<file path="config.mk">
export PLATFORM = ihp-sg13g2
export DESIGN_NAME = wb_stage_param
export DESIGN_NICKNAME = d
export VERILOG_FILES = /design/src/rtl/wb_stage_param.sv
export SDC_FILE = /design/constraint.sdc
export NUM_CORES = 1
export LEC_CHECK = 0
export ABC_AREA = 0
export BUFFER_PORTS_ARGS = -buffer_cell sg13g2_buf_4
export CORE_MARGIN = 25
export CORE_UTILIZATION = 55
export DETAILED_ROUTE_END_ITERATION = 16
export HOLD_SLACK_MARGIN = 0.03
export PLACE_DENSITY = 0.85
export SYNTH_ARGS = -nofsm -noshare
export SYNTH_HDL_FRONTEND = slang
export SYNTH_SLANG_ARGS = --single-unit
</file>
<file path="constraint.sdc">
create_clock -name clk -period 2.3 [get_ports clk]
set_input_delay 0.23 -clock clk [delete_from_list [all_inputs] [get_ports clk]]
set_output_delay 0.23 -clock clk [all_outputs]
set_load 0.05 [all_outputs]
</file>
<file path="src/rtl/wb_stage_param.sv">
// Write-back stage: selects the write-back source, aligns and extends sub-word loads,
// flags misaligned loads, keeps a short commit history and counts retired instructions.
module wb_stage_param #(
   parameter int unsigned REG_ADDR_W = 5,
   parameter int unsigned HIST_DEPTH = 2,
   parameter int unsigned CNT_W      = 32,
   parameter int unsigned BIG_ENDIAN = 0
) (
   input  logic                             clk,
   input  logic                             reset,
   input  logic                             stall,
   input  logic                             valid_mem_wb,
   input  logic                             ctrl_regWrite_mem_wb,
   input  logic [1:0]                       ctrl_wbSel_mem_wb,
   input  logic [1:0]                       ctrl_loadSize_mem_wb,
   input  logic                             ctrl_loadUnsigned_mem_wb,
   input  logic [REG_ADDR_W-1:0]            rd_addr_mem_wb,
   input  logic [31:0]                      alu_result_mem_wb,
   input  logic [31:0]                      read_data_from_mem_mem_wb,
   input  logic [31:0]                      pc_plus8_mem_wb,
   output logic [31:0]                      wb_data,
   output logic [REG_ADDR_W-1:0]            wb_rd_addr,
   output logic                             wb_reg_write,
   output logic                             misalign_err,
   output logic [HIST_DEPTH*32-1:0]         hist_data,
   output logic [HIST_DEPTH*REG_ADDR_W-1:0] hist_addr,
   output logic [HIST_DEPTH-1:0]            hist_valid,
   output logic [CNT_W-1:0]                 retired_count
);

   localparam logic BE = (BIG_ENDIAN != 0);

   logic [1:0]  off;
   logic [1:0]  lane;
   logic        hi_half;
   logic [7:0]  byte_val;
   logic [15:0] half_val;
   logic [31:0] load_val;
   logic [31:0] data_nxt;
   logic        misaligned;
   logic        write_nxt;
   logic        retire;

   logic [HIST_DEPTH-1:0][31:0]           hist_data_q;
   logic [HIST_DEPTH-1:0][REG_ADDR_W-1:0] hist_addr_q;

   assign hist_data = hist_data_q;
   assign hist_addr = hist_addr_q;

   // Lane extraction, extension and source select
   always_comb begin
      off     = alu_result_mem_wb[1:0];
      lane    = BE ? ~off : off;
      hi_half = off[1] ^ BE;

      case (lane)
         2'd0:    byte_val = read_data_from_mem_mem_wb[7:0];
         2'd1:    byte_val = read_data_from_mem_mem_wb[15:8];
         2'd2:    byte_val = read_data_from_mem_mem_wb[23:16];
         default: byte_val = read_data_from_mem_mem_wb[31:24];
      endcase
      half_val = hi_half ? read_data_from_mem_mem_wb[31:16] : read_data_from_mem_mem_wb[15:0];

      case (ctrl_loadSize_mem_wb)
         2'b00:   load_val = {{24{~ctrl_loadUnsigned_mem_wb & byte_val[7]}}, byte_val};
         2'b01:   load_val = {{16{~ctrl_loadUnsigned_mem_wb & half_val[15]}}, half_val};
         default: load_val = read_data_from_mem_mem_wb;
      endcase

      case (ctrl_wbSel_mem_wb)
         2'b01:   data_nxt = load_val;
         2'b10:   data_nxt = pc_plus8_mem_wb;
         default: data_nxt = alu_result_mem_wb;
      endcase

      misaligned = (ctrl_wbSel_mem_wb == 2'b01) &&
                   (((ctrl_loadSize_mem_wb == 2'b01) && off[0]) ||
                    (ctrl_loadSize_mem_wb[1] && (off != 2'b00)));
      write_nxt  = valid_mem_wb && ctrl_regWrite_mem_wb &&
                   (rd_addr_mem_wb != '0) && !misaligned;
      retire     = valid_mem_wb && !misaligned;
   end

   // Falling-edge state so decode sees the write on the following rising edge
   always_ff @(negedge clk or negedge reset) begin
      if (!reset) begin
         wb_data       <= '0;
         wb_rd_addr    <= '0;
         wb_reg_write  <= 1'b0;
         misalign_err  <= 1'b0;
         hist_data_q   <= '0;
         hist_addr_q   <= '0;
         hist_valid    <= '0;
         retired_count <= '0;
      end else if (!stall) begin
         for (int unsigned k = 1; k < HIST_DEPTH; k++) begin
            hist_data_q[k] <= hist_data_q[k-1];
            hist_addr_q[k] <= hist_addr_q[k-1];
            hist_valid[k]  <= hist_valid[k-1];
         end
         hist_data_q[0] <= wb_data;
         hist_addr_q[0] <= wb_rd_addr;
         hist_valid[0]  <= wb_reg_write;

         wb_data       <= data_nxt;
         wb_rd_addr    <= rd_addr_mem_wb;
         wb_reg_write  <= write_nxt;
         misalign_err  <= valid_mem_wb && misaligned;
         retired_count <= retired_count + CNT_W'(retire);
      end
   end

endmodule

</file>
Word level (Yosys, flattened, before mapping)
Cells that the tools add are included.

Register bits after elaboration: 147. Word-level logic and storage cells: 37.

Add/subtract/negate cells: 1. Equal/unequal tests: 5. Muxes and demuxes: 4. Bitwise gates (word level): 3. Reduce and logical (&&, ||, !) cells: 14.

Operator list (count): $pmux W32 S2 (2); $add A32 B1 Y32 (1); $pmux W8 S3 (1); $mux W16 (1); $logic_and A1 B1 Y1 (8); $eq A2 B1 Y1 const B (3); $reduce_bool A5 Y1 (1); $eq A2 B2 Y1 const B (2); $logic_not A2 Y1 (2); $and A1 B1 Y1 (2); $reduce_bool A2 Y1 (1); $logic_not A1 Y1 (1); $logic_or A1 B1 Y1 (1); $not A1 Y1 (1).

Longest topological paths before layout
Gate-level depths: netlist of the first run.

Depth in word-level cells: 7. Depth in mapped cells: 8.

==> summary.txt, run 1 <==
HP Class: flip-flop to flip-flop
CTS buffer count: 49
Total setup buffers inserted after CTS: 0
Wire length on Metal3: 17800 um
Max Slew Vio Count: 0
Detail Route Antenna Nets: 0
Worst Reg-to-Reg Cells: 7
Setup crit end kind: flip-flop
Via count: 7601
Leading cell type in the layout, fill and taps excluded: buf_4
Worst reg2reg startpoint: retired_count[3]
DRT Wirelength: 40600 um
Pleak: 422 nW
Routed wl Metal4: 2620 um
Drt wl/cell: 33.9 um
Outcome: complete, but fails checks
Failing checks: max-fanout violations
Max_cap viols: 0
Max-fanout violation count: 1
RSZ-0062 raised after global routing: no
Clock Skews: 17.3 ps
FF+latch count, synth: 147
CTS clock-pin slew for the worst setup and hold paths: 30 ps
# resized after CTS: 0
Final Hold Viols: 0
DR top layer: Metal5
PD cells: 480 mW/mm^2
Largest net degree at the start of global routing: 17
Crit path launch: valid_mem_wb
Starting density of the core: 55.9%
Gate Count Post-Synth: 657
Main synth FF type: dfrbpq_1
Worst Path Arrival: 1300 ps
Die W: 203 um
Fraction of layout instances using a drive strength above 1: 29.1%
Req. time, crit path: 1380 ps
Largest family of logic cells by synthesized area: compound AO/OA/AOI/OAI gates
First-pass GRT wire length: 59900 um
Post-synthesis sequential area ratio: 56.0%
CP Class: input port to flip-flop
H-tree levels: 5
CTS tree: built
XOR/XNOR Fraction of Synth Area: 3.73%
Worst Path Max Fanout: 8
Wl on Metal2: 20100 um
Clock Latency Late Sink: 400 ps
Die Footprint: 0.0412 sq mm
Critical Path End: retired_count[20]
Mapped cell area: 0.0129 sq mm
Synth cell types: 30
Reg2Reg Capture Point: retired_count[20]
Setup slack after placement: -224 ps
Final worst slack: 77.0 ps
Synth warnings: 1
I/O Buffers: 257
Most frequent cells in the layout: buf_4 (263), inv_1 (203), dfrbpq_1 (147)
Gr usage total: 12.9%
Placed Cells: 992
Via-to-Cell Ratio: 6.33
Number of global-route vias before repair: 7527
RePlAce Congestion: 0.605
Finished Layout Cells: 1200
Complex-gate fraction of the synthesized area: 13.3%
Simple-Gate Fraction of Synth Area: 10.2%
CTS max path bufs: 3
Maximum VDD drop: 13.0 mV
# diodes: 0
Total grt overflow: 0
Tapcells: 0
# nets final: 1300
DR pass1 iterations: 5
Setup Viol. Count Final: 0
Core ar.: 0.0230 sq mm
Worst rel slew slack: 87.2%
Syn nets: 768
Avg Inst Size Synth: 19.6 sq um
Dpl hpwl: 29700 um
Row cnt: 40
CTS Sinks: 147
Area grow syn2layout: 53.0%
DRC Markers: 0
Die H: 203 um
R2R Setup Slk: 770 ps
Hold buffers post-CTS: 0
Initial antenna violation count: 0
IO Count: 258
Worst Max-Slew Pin Slew: 322 ps
Clock root cell: buf_8
Multiplexer area fraction after synthesis: 11.6%
DR iter-0 viols: 751
Critical Path Source Type: input port
==> layout make-up <==
| cell class | instances | area (sq um) |
|---|---|---|
| Clock buffer | 49 | 1500 |
| Timing Repair Buffer | 383 | 4880 |
| Inverter | 43 | 234 |
| Fill cell | 705 | 3330 |
| Multi-Input combinational cell | 418 | 4990 |
| Sequential cell | 147 | 7200 |
| Clock inverter | 160 | 871 |
==> per-layer routing <==
layer | up-vias | track usage [%]
Metal1 | 3573 | -
Metal3 | 419 | 20.0
Metal2 | 3597 | 32.4
Metal4 | 12 | 0.718
Metal5 | - | 0
==> power by group <==
group          internal, mW  total [mW]  switching (mW)
Clock                  2.28        3.69            1.41
Sequential             3.87        4.06           0.196
Combinational         0.679        1.69            1.01
==> worst min path at each step <==
stage	startpoint	to	slack [ps]	cells after the start
2_1_floorplan	retired_count[31]	retired_count[31]	410	1
3_3_place_gp	retired_count[31]	retired_count[31]	270	1
3_5_place_dp	retired_count[31]	retired_count[31]	290	1
4_1_cts	retired_count[22]	retired_count[22]	300	1
5_1_grt	retired_count[13]	retired_count[13]	320	1
6_report	retired_count[22]	retired_count[22]	300	1
==> critical path: stages <==
cell and delay (ps):
buf_4 60, nor2b_2 120, nand3_1 130, nor4_2 200
buf_8 140, buf_8 80, nand4_1 150, xnor2_1 180
==> metrics by stage <==
step | utilization, % | hold WS, ps | power (mW) | TNS, ps | area [sq um]
after floorplan | - | 410 | 5.21 | -322 | 12900
after global placement | 75.2 | 272 | 5.97 | -4910 | 17300
after detailed placement | 75.2 | 287 | 6.03 | -7780 | 17300
after CTS | 85.5 | 299 | 9.42 | 0 | 19700
after global routing | 85.5 | 323 | 9.79 | 0 | 19700
final | 85.5 | 300 | 9.45 | 0 | 19700
==> cells by family after synthesis <==
group / Yosys count
buf+inv: 92
simple gates: 149
flops: 147
mux: 82
xor+xnor: 33
compound gates: 154
==> flip-flops by register name, summed over array words and instances, names as in the netlist <==
register       count
misalign_err       1
wb_rd_addr         5
wb_data           32
retired_count     32
hist_addr         10
hist_valid         2
hist_data         64
wb_reg_write       1
==> cells in the mapped netlist, types with 2 or more instances <==
| library cell | instances | share of area (%) |
|---|---|---|
| a21o_1 | 10 | 0.99 |
| a21oi_1 | 10 | 0.71 |
| a21oi_2 | 2 | 0.23 |
| a221oi_1 | 30 | 3.4 |
| a22oi_1 | 55 | 4.6 |
| and2_1 | 14 | 0.99 |
| and4_1 | 4 | 0.45 |
| buf_1 | 29 | 1.6 |
| buf_2 | 14 | 0.99 |
| buf_4 | 3 | 0.34 |
| buf_8 | 2 | 0.37 |
| dfrbpq_1 | 147 | 56 |
| inv_1 | 44 | 1.9 |
| mux2_1 | 82 | 12 |
| nand2_1 | 55 | 3.1 |
| nand2b_1 | 5 | 0.35 |
| nand3_1 | 15 | 1.1 |
| nand3b_1 | 2 | 0.20 |
| nand4_1 | 12 | 1.0 |
| nor2_1 | 13 | 0.73 |
| nor2b_1 | 13 | 0.92 |
| nor4_2 | 2 | 0.34 |
| o21ai_1 | 47 | 3.3 |
| or2_1 | 10 | 0.71 |
| xnor2_1 | 28 | 3.2 |
| xor2_1 | 5 | 0.56 |
No activity file was read; power rests on OpenSTA's default activity.
==> inputs of run 2 (changes only) <==
--- a/config.mk
+++ b/config.mk
@@ -11,6 +11,7 @@
 export CORE_UTILIZATION = 55
 export DETAILED_ROUTE_END_ITERATION = 16
 export HOLD_SLACK_MARGIN = 0.03
+export MAX_ROUTING_LAYER = Metal4
 export PLACE_DENSITY = 0.85
 export SYNTH_ARGS = -nofsm -noshare
 export SYNTH_HDL_FRONTEND = slang
==> run 2 against run 1 <==
The flow still finishes with violations (max-fanout violations); non-clock buffer count unchanged; power about the same; sequential power about the same; final area unchanged; critical path depth unchanged.
==> summary.txt, run 2 (synthesis results as in run 1) <==
Clock Skews: 18.5 ps (+1.13 ps)
Leading cell type in the layout, fill and taps excluded: buf_4
Max_cap viols: 0 (unchanged)
Failing checks: max-fanout violations
Row cnt: 40 (unchanged)
Critical Path Source Type: input port
Worst Path Max Fanout: 8 (unchanged)
Initial antenna violation count: 0 (unchanged)
DRC Markers: 0 (unchanged)
Number of global-route vias before repair: 7603 (+1.0%)
Via count: 7554 (-0.62%)
Fraction of layout instances using a drive strength above 1: 29.1% (unchanged)
Req. time, crit path: 1380 ps (about the same)
PD cells: 480 mW/mm^2 (about the same)
CTS tree: built
Worst Max-Slew Pin Slew: 303 ps (-19.0 ps)
Area grow syn2layout: 53.0% (unchanged)
Pleak: 422 nW (unchanged)
I/O Buffers: 257 (unchanged)
Worst Path Arrival: 1300 ps (about the same)
Total setup buffers inserted after CTS: 0 (unchanged)
CTS clock-pin slew for the worst setup and hold paths: 30 ps (about the same)
CTS max path bufs: 3 (unchanged)
Largest register FFs: 64 (unchanged)
Detail Route Antenna Nets: 0 (unchanged)
Hold buffers post-CTS: 0 (unchanged)
Largest net degree at the start of global routing: 17 (unchanged)
DR top layer: Metal4
Die H: 203 um (unchanged)
HP Class: flip-flop to flip-flop
Max-fanout violation count: 1 (unchanged)
CTS Sinks: 147 (unchanged)
Outcome: complete, but fails checks
Wire length on Metal3: 17800 um (about the same)
DR pass1 iterations: 4 (-1)
Hold path start: retired_count[22]
H-tree levels: 5 (unchanged)
R2R Setup Slk: 770 ps (about the same)
Setup Viol. Count Final: 0 (unchanged)
DR iter-0 viols: 671 (-11%)
# resized after CTS: 0 (unchanged)
CTS buffer count: 49 (unchanged)
Maximum VDD drop: 13.0 mV (+0.38%)
Clock Latency Late Sink: 400 ps (about the same)
CP Class: input port to flip-flop
Drt wl/cell: 33.7 um (-0.36%)
RSZ-0062 raised after global routing: no
Worst Hold Path EP: retired_count[22]
Final Hold Viols: 0 (unchanged)
Wl on Metal2: 20100 um (-0.14%)
Total grt overflow: 0 (unchanged)
IO Count: 258 (unchanged)
Starting density of the core: 55.9% (unchanged)
Setup crit end kind: flip-flop
# diodes: 0 (unchanged)
First-pass GRT wire length: 60000 um (+0.13%)
Worst rel slew slack: 87.9% (+0.76 points)
Hold_ws: 298 ps (-2.21 ps)
Clock root cell: buf_8
Die Footprint: 0.0412 sq mm (unchanged)
Core ar.: 0.0230 sq mm (unchanged)
Routed wl Metal4: 2570 um (-1.9%)
Worst Reg-to-Reg Cells: 7 (unchanged)
Hold Path Stages: 1 (unchanged)
Die W: 203 um (unchanged)
Worst reg2reg startpoint: retired_count[2]
Tapcells: 0 (unchanged)
DRT Wirelength: 40500 um (-0.36%)
Reg2Reg Capture Point: retired_count[20]
Layout fillers: 705 (unchanged)
Max Slew Vio Count: 0 (unchanged)
Via-to-Cell Ratio: 6.30 (-0.62%)
Setup tns final: 0 ps (unchanged)
Dpl hpwl: 29700 um (unchanged)
# nets final: 1300 (unchanged)
RePlAce Congestion: 0.762 (+26%)
Gr usage total: 17.9% (+4.9 points)
Most frequent cells in the layout: buf_4 (263), inv_1 (203), dfrbpq_1 (147)
==> run 2: routing by layer <==
layer,track usage (%),vias up
Metal4,0.887,0
Metal5,-,-
Metal2,32.2,3613
Metal3,19.9,373
Metal1,-,3568
==> run 2: worst max path at each step <==
| stage | from | end | slack [ps] | cells after the start |
|---|---|---|---|---|
| 6_report | valid_mem_wb | retired_count[20] | 80 | 8 |
| 2_1_floorplan | valid_mem_wb | retired_count[17] | -60 | 7 |
| 3_5_place_dp | valid_mem_wb | retired_count[30] | -220 | 8 |
| 3_3_place_gp | valid_mem_wb | retired_count[30] | -130 | 8 |
| 4_1_cts | retired_count[20] | retired_count[20] | 80 | 1 |
| 5_1_grt | retired_count[20] | retired_count[20] | 50 | 1 |
==> run 2: through the flow <==
step                      std cells  area, sq um  setup WS, ps  utilization [%]  power (mW)
after floorplan                 657        12900         -55.7                -        5.21
after global placement          992        17300          -126             75.2        5.97
after global routing           1200        19700          46.6             85.5        9.79
after CTS                      1200        19700          83.1             85.5        9.42
final                          1200        19700          83.0             85.5        9.44
after detailed placement        992        17300          -224             75.2        6.03
==> run 2: layout make-up <==
type,instances,area [sq um],area share [%]
Clock buffer,49,1500,7.64
Sequential cell,147,7200,36.6
Clock inverter,160,871,4.43
Timing Repair Buffer,383,4880,24.8
Inverter,43,234,1.19
Multi-Input combinational cell,418,4990,25.4
==> run 2: where the power goes <==
group          switching, mW  internal [mW]
clock network           1.41           2.28
logic                   1.01          0.679
registers              0.198           3.87
==> run 2: critical path: stages <==
cell	delay, ps
buf_4	60
nor2b_2	120
nand3_1	130
nor4_2	210
buf_8	140
buf_8	80
nand4_1	140
xnor2_1	190
==> inputs of run 3 (changes only) <==
--- a/config.mk
+++ b/config.mk
@@ -7,12 +7,14 @@
 export LEC_CHECK = 0
 export ABC_AREA = 0
 export BUFFER_PORTS_ARGS = -buffer_cell sg13g2_buf_4
+export CORE_ASPECT_RATIO = 0.75
 export CORE_MARGIN = 25
 export CORE_UTILIZATION = 55
 export DETAILED_ROUTE_END_ITERATION = 16
 export HOLD_SLACK_MARGIN = 0.03
 export MAX_ROUTING_LAYER = Metal4
 export PLACE_DENSITY = 0.85
+export RECOVER_POWER = 25
 export SYNTH_ARGS = -nofsm -noshare
 export SYNTH_HDL_FRONTEND = slang
 export SYNTH_SLANG_ARGS = --single-unit
==> run 3 against run 2 <==
Global-route usage rose by 0.71 points; final area barely moved; first-iteration DRC count rose by 7.9%; clock skew rose by 14 ps; combinational power barely moved; final cell count rose by 0.17%; the flow still finishes with violations (max-fanout violations); largest power group unchanged; worst setup slack got worse by 38 ps.
==> summary.txt, run 3 (synthesis results as in run 1) <==
Routed wl Metal4: 3450 um (+35%)
Die Footprint: 0.0413 sq mm (+0.39%)
H-tree levels: 5 (unchanged)
Seq pwr share: 42.7% (-0.3 points)
Critical Path Source Type: flip-flop
Max stage delay cell, worst path: dfrbpq_1
Int Pwr: 6.82 mW (about the same)
Drt wl/cell: 35.3 um (+4.8%)
Req. time, crit path: 2070 ps (+690 ps)
Final Util: 87.1% (+1.6 points)
Max-fanout violation count: 1 (unchanged)
Hold_ws: 294 ps (-3.90 ps)
Tapcells: 0 (unchanged)
Dpl hpwl: 30300 um (+2.1%)
Starting density of the core: 56.9% (+1.1 points)
Worst Path Arrival: 2030 ps (+730 ps)
Initial antenna violation count: 0 (unchanged)
CTS buffer count: 49 (unchanged)
Combinational share of power: 17.9% (about the same)
Max_cap viols: 0 (unchanged)
Clock Skews: 32.1 ps (+13.7 ps)
Row cnt: 34 (-15%)
Total power: 9.53 mW (+0.91%)
Worst Path Max Fanout: 4 (-4)
CTS tree: built
Leading cell type in the layout, fill and taps excluded: buf_4
RSZ-0062 raised after global routing: no
Total setup buffers inserted after CTS: 0 (unchanged)
Worst rel slew slack: 89.9% (+2.0 points)
Maximum VDD drop: 8.90 mV (-32%)
Most frequent cells in the layout: buf_4 (260), inv_1 (203), dfrbpq_1 (147)
First-pass GRT wire length: 62000 um (+3.5%)
Via-to-Cell Ratio: 6.41 (+1.8%)
DRC Markers: 0 (unchanged)
Core ar.: 0.0226 sq mm (-1.9%)
Hold buffers post-CTS: 0 (unchanged)
Critical path's largest stage delay: 280 ps (+70 ps)
Outcome: complete, but fails checks
Buffers & Inverters on Critical Path: 1 (-2)
Setup Viol. Count Final: 0 (unchanged)
Die W: 227 um (+12%)
Switching share of power: 28.4% (+0.68 points)
HP Class: flip-flop to flip-flop
# nets final: 1302 (+0.15%)
Clock Latency Late Sink: 410 ps (about the same)
Cells along the critical path: buf_4
Pleak: 407 nW (-3.5%)
CTS max path bufs: 3 (unchanged)
DR iter-0 viols: 724 (+7.9%)
Clock root cell: buf_8
DRT Wirelength: 42500 um (+4.9%)
Area grow syn2layout: 53.0% (about the same)
Max Slew Vio Count: 0 (unchanged)
I/O Buffers: 257 (unchanged)
Via count: 7702 (+2.0%)
Clock share of power: 39.3% (+0.2 points)
DR pass1 iterations: 5 (+1)
Crit path max-delay family: flip-flops
Largest net degree at the start of global routing: 17 (unchanged)
Failing checks: max-fanout violations
Final Hold Viols: 0 (unchanged)
Wire length on Metal3: 16800 um (-5.9%)
Fraction of layout instances using a drive strength above 1: 27.7% (-1.4 points)
PD cells: 484 mW/mm^2 (+0.92%)
Setup crit end kind: primary output
Number of global-route vias before repair: 7539 (-0.84%)
Total grt overflow: 0 (unchanged)
CTS clock-pin slew for the worst setup and hold paths: 60 ps (+30 ps)
Die H: 182 um (-10%)
# diodes: 0 (unchanged)
RePlAce Congestion: 0.743 (-2.5%)
Wl on Metal2: 22300 um (+11%)
CTS Sinks: 147 (unchanged)
CP Class: flip-flop to primary output
Switch Pwr: 2.71 mW (+3.4%)
Worst Max-Slew Pin Slew: 253 ps (-50.2 ps)
Detail Route Antenna Nets: 0 (unchanged)
Largest register FFs: 64 (unchanged)
Gr usage total: 18.6% (+0.71 points)
IO Count: 258 (unchanged)
# resized after CTS: 0 (unchanged)
## run 3: through the flow
step / setup TNS [ps] / cells / cell area [sq um] / setup WS, ps
after global routing: 0 / 1202 / 19700 / 17.4
after global placement: -4830 / 994 / 17400 / -143
after detailed placement: -6950 / 994 / 17400 / -186
after floorplan: -322 / 657 / 12900 / -55.7
after CTS: 0 / 1202 / 19700 / 47.8
final: 0 / 1202 / 19700 / 44.9
## run 3: layout make-up
cell class	instances	area [sq um]
clock inverters	160	871
fillers	622	2900
inverters	43	234
flip-flops and latches	147	7200
repair buffers	385	4880
multi-input cells	418	4990
clock buffers	49	1500
## run 3: path summary, 6_finish.rpt
kind / to / from / slack, ps / cells after the start
worst max-delay path: retired_count[20] / retired_count[20] / 40 / 1
worst min-delay path: retired_count[31] / retired_count[31] / 290 / 1
worst max register to register: retired_count[17] / retired_count[3] / 760 / 7
worst min register to register: retired_count[31] / retired_count[31] / 290 / 1
max in group asynchronous: hist_data[13] / reset / 210 / 4
min in group asynchronous: wb_data[17] / reset / 1360 / 1
## run 3: power by group through the flow
stage | Combinational (mW) | Clock [mW] | Sequential [mW]
floorplan | 0.344 | 0.274 | 4.60
CTS | 1.72 | 3.69 | 4.07
finish | 1.71 | 3.75 | 4.07
global route | 1.79 | 3.98 | 4.09
detailed placement | 1.69 | 0.274 | 4.08
global placement | 1.66 | 0.274 | 4.06
## run 3: layer usage
metal | track usage (%) | share of wire, % | vias to the layer above
Metal1 | - | - | 3556
Metal2 | 35.5 | 52 | 3695
Metal3 | 18.7 | 40 | 451
Metal4 | 1.46 | 8.1 | 0
Metal5 | - | 0 | -
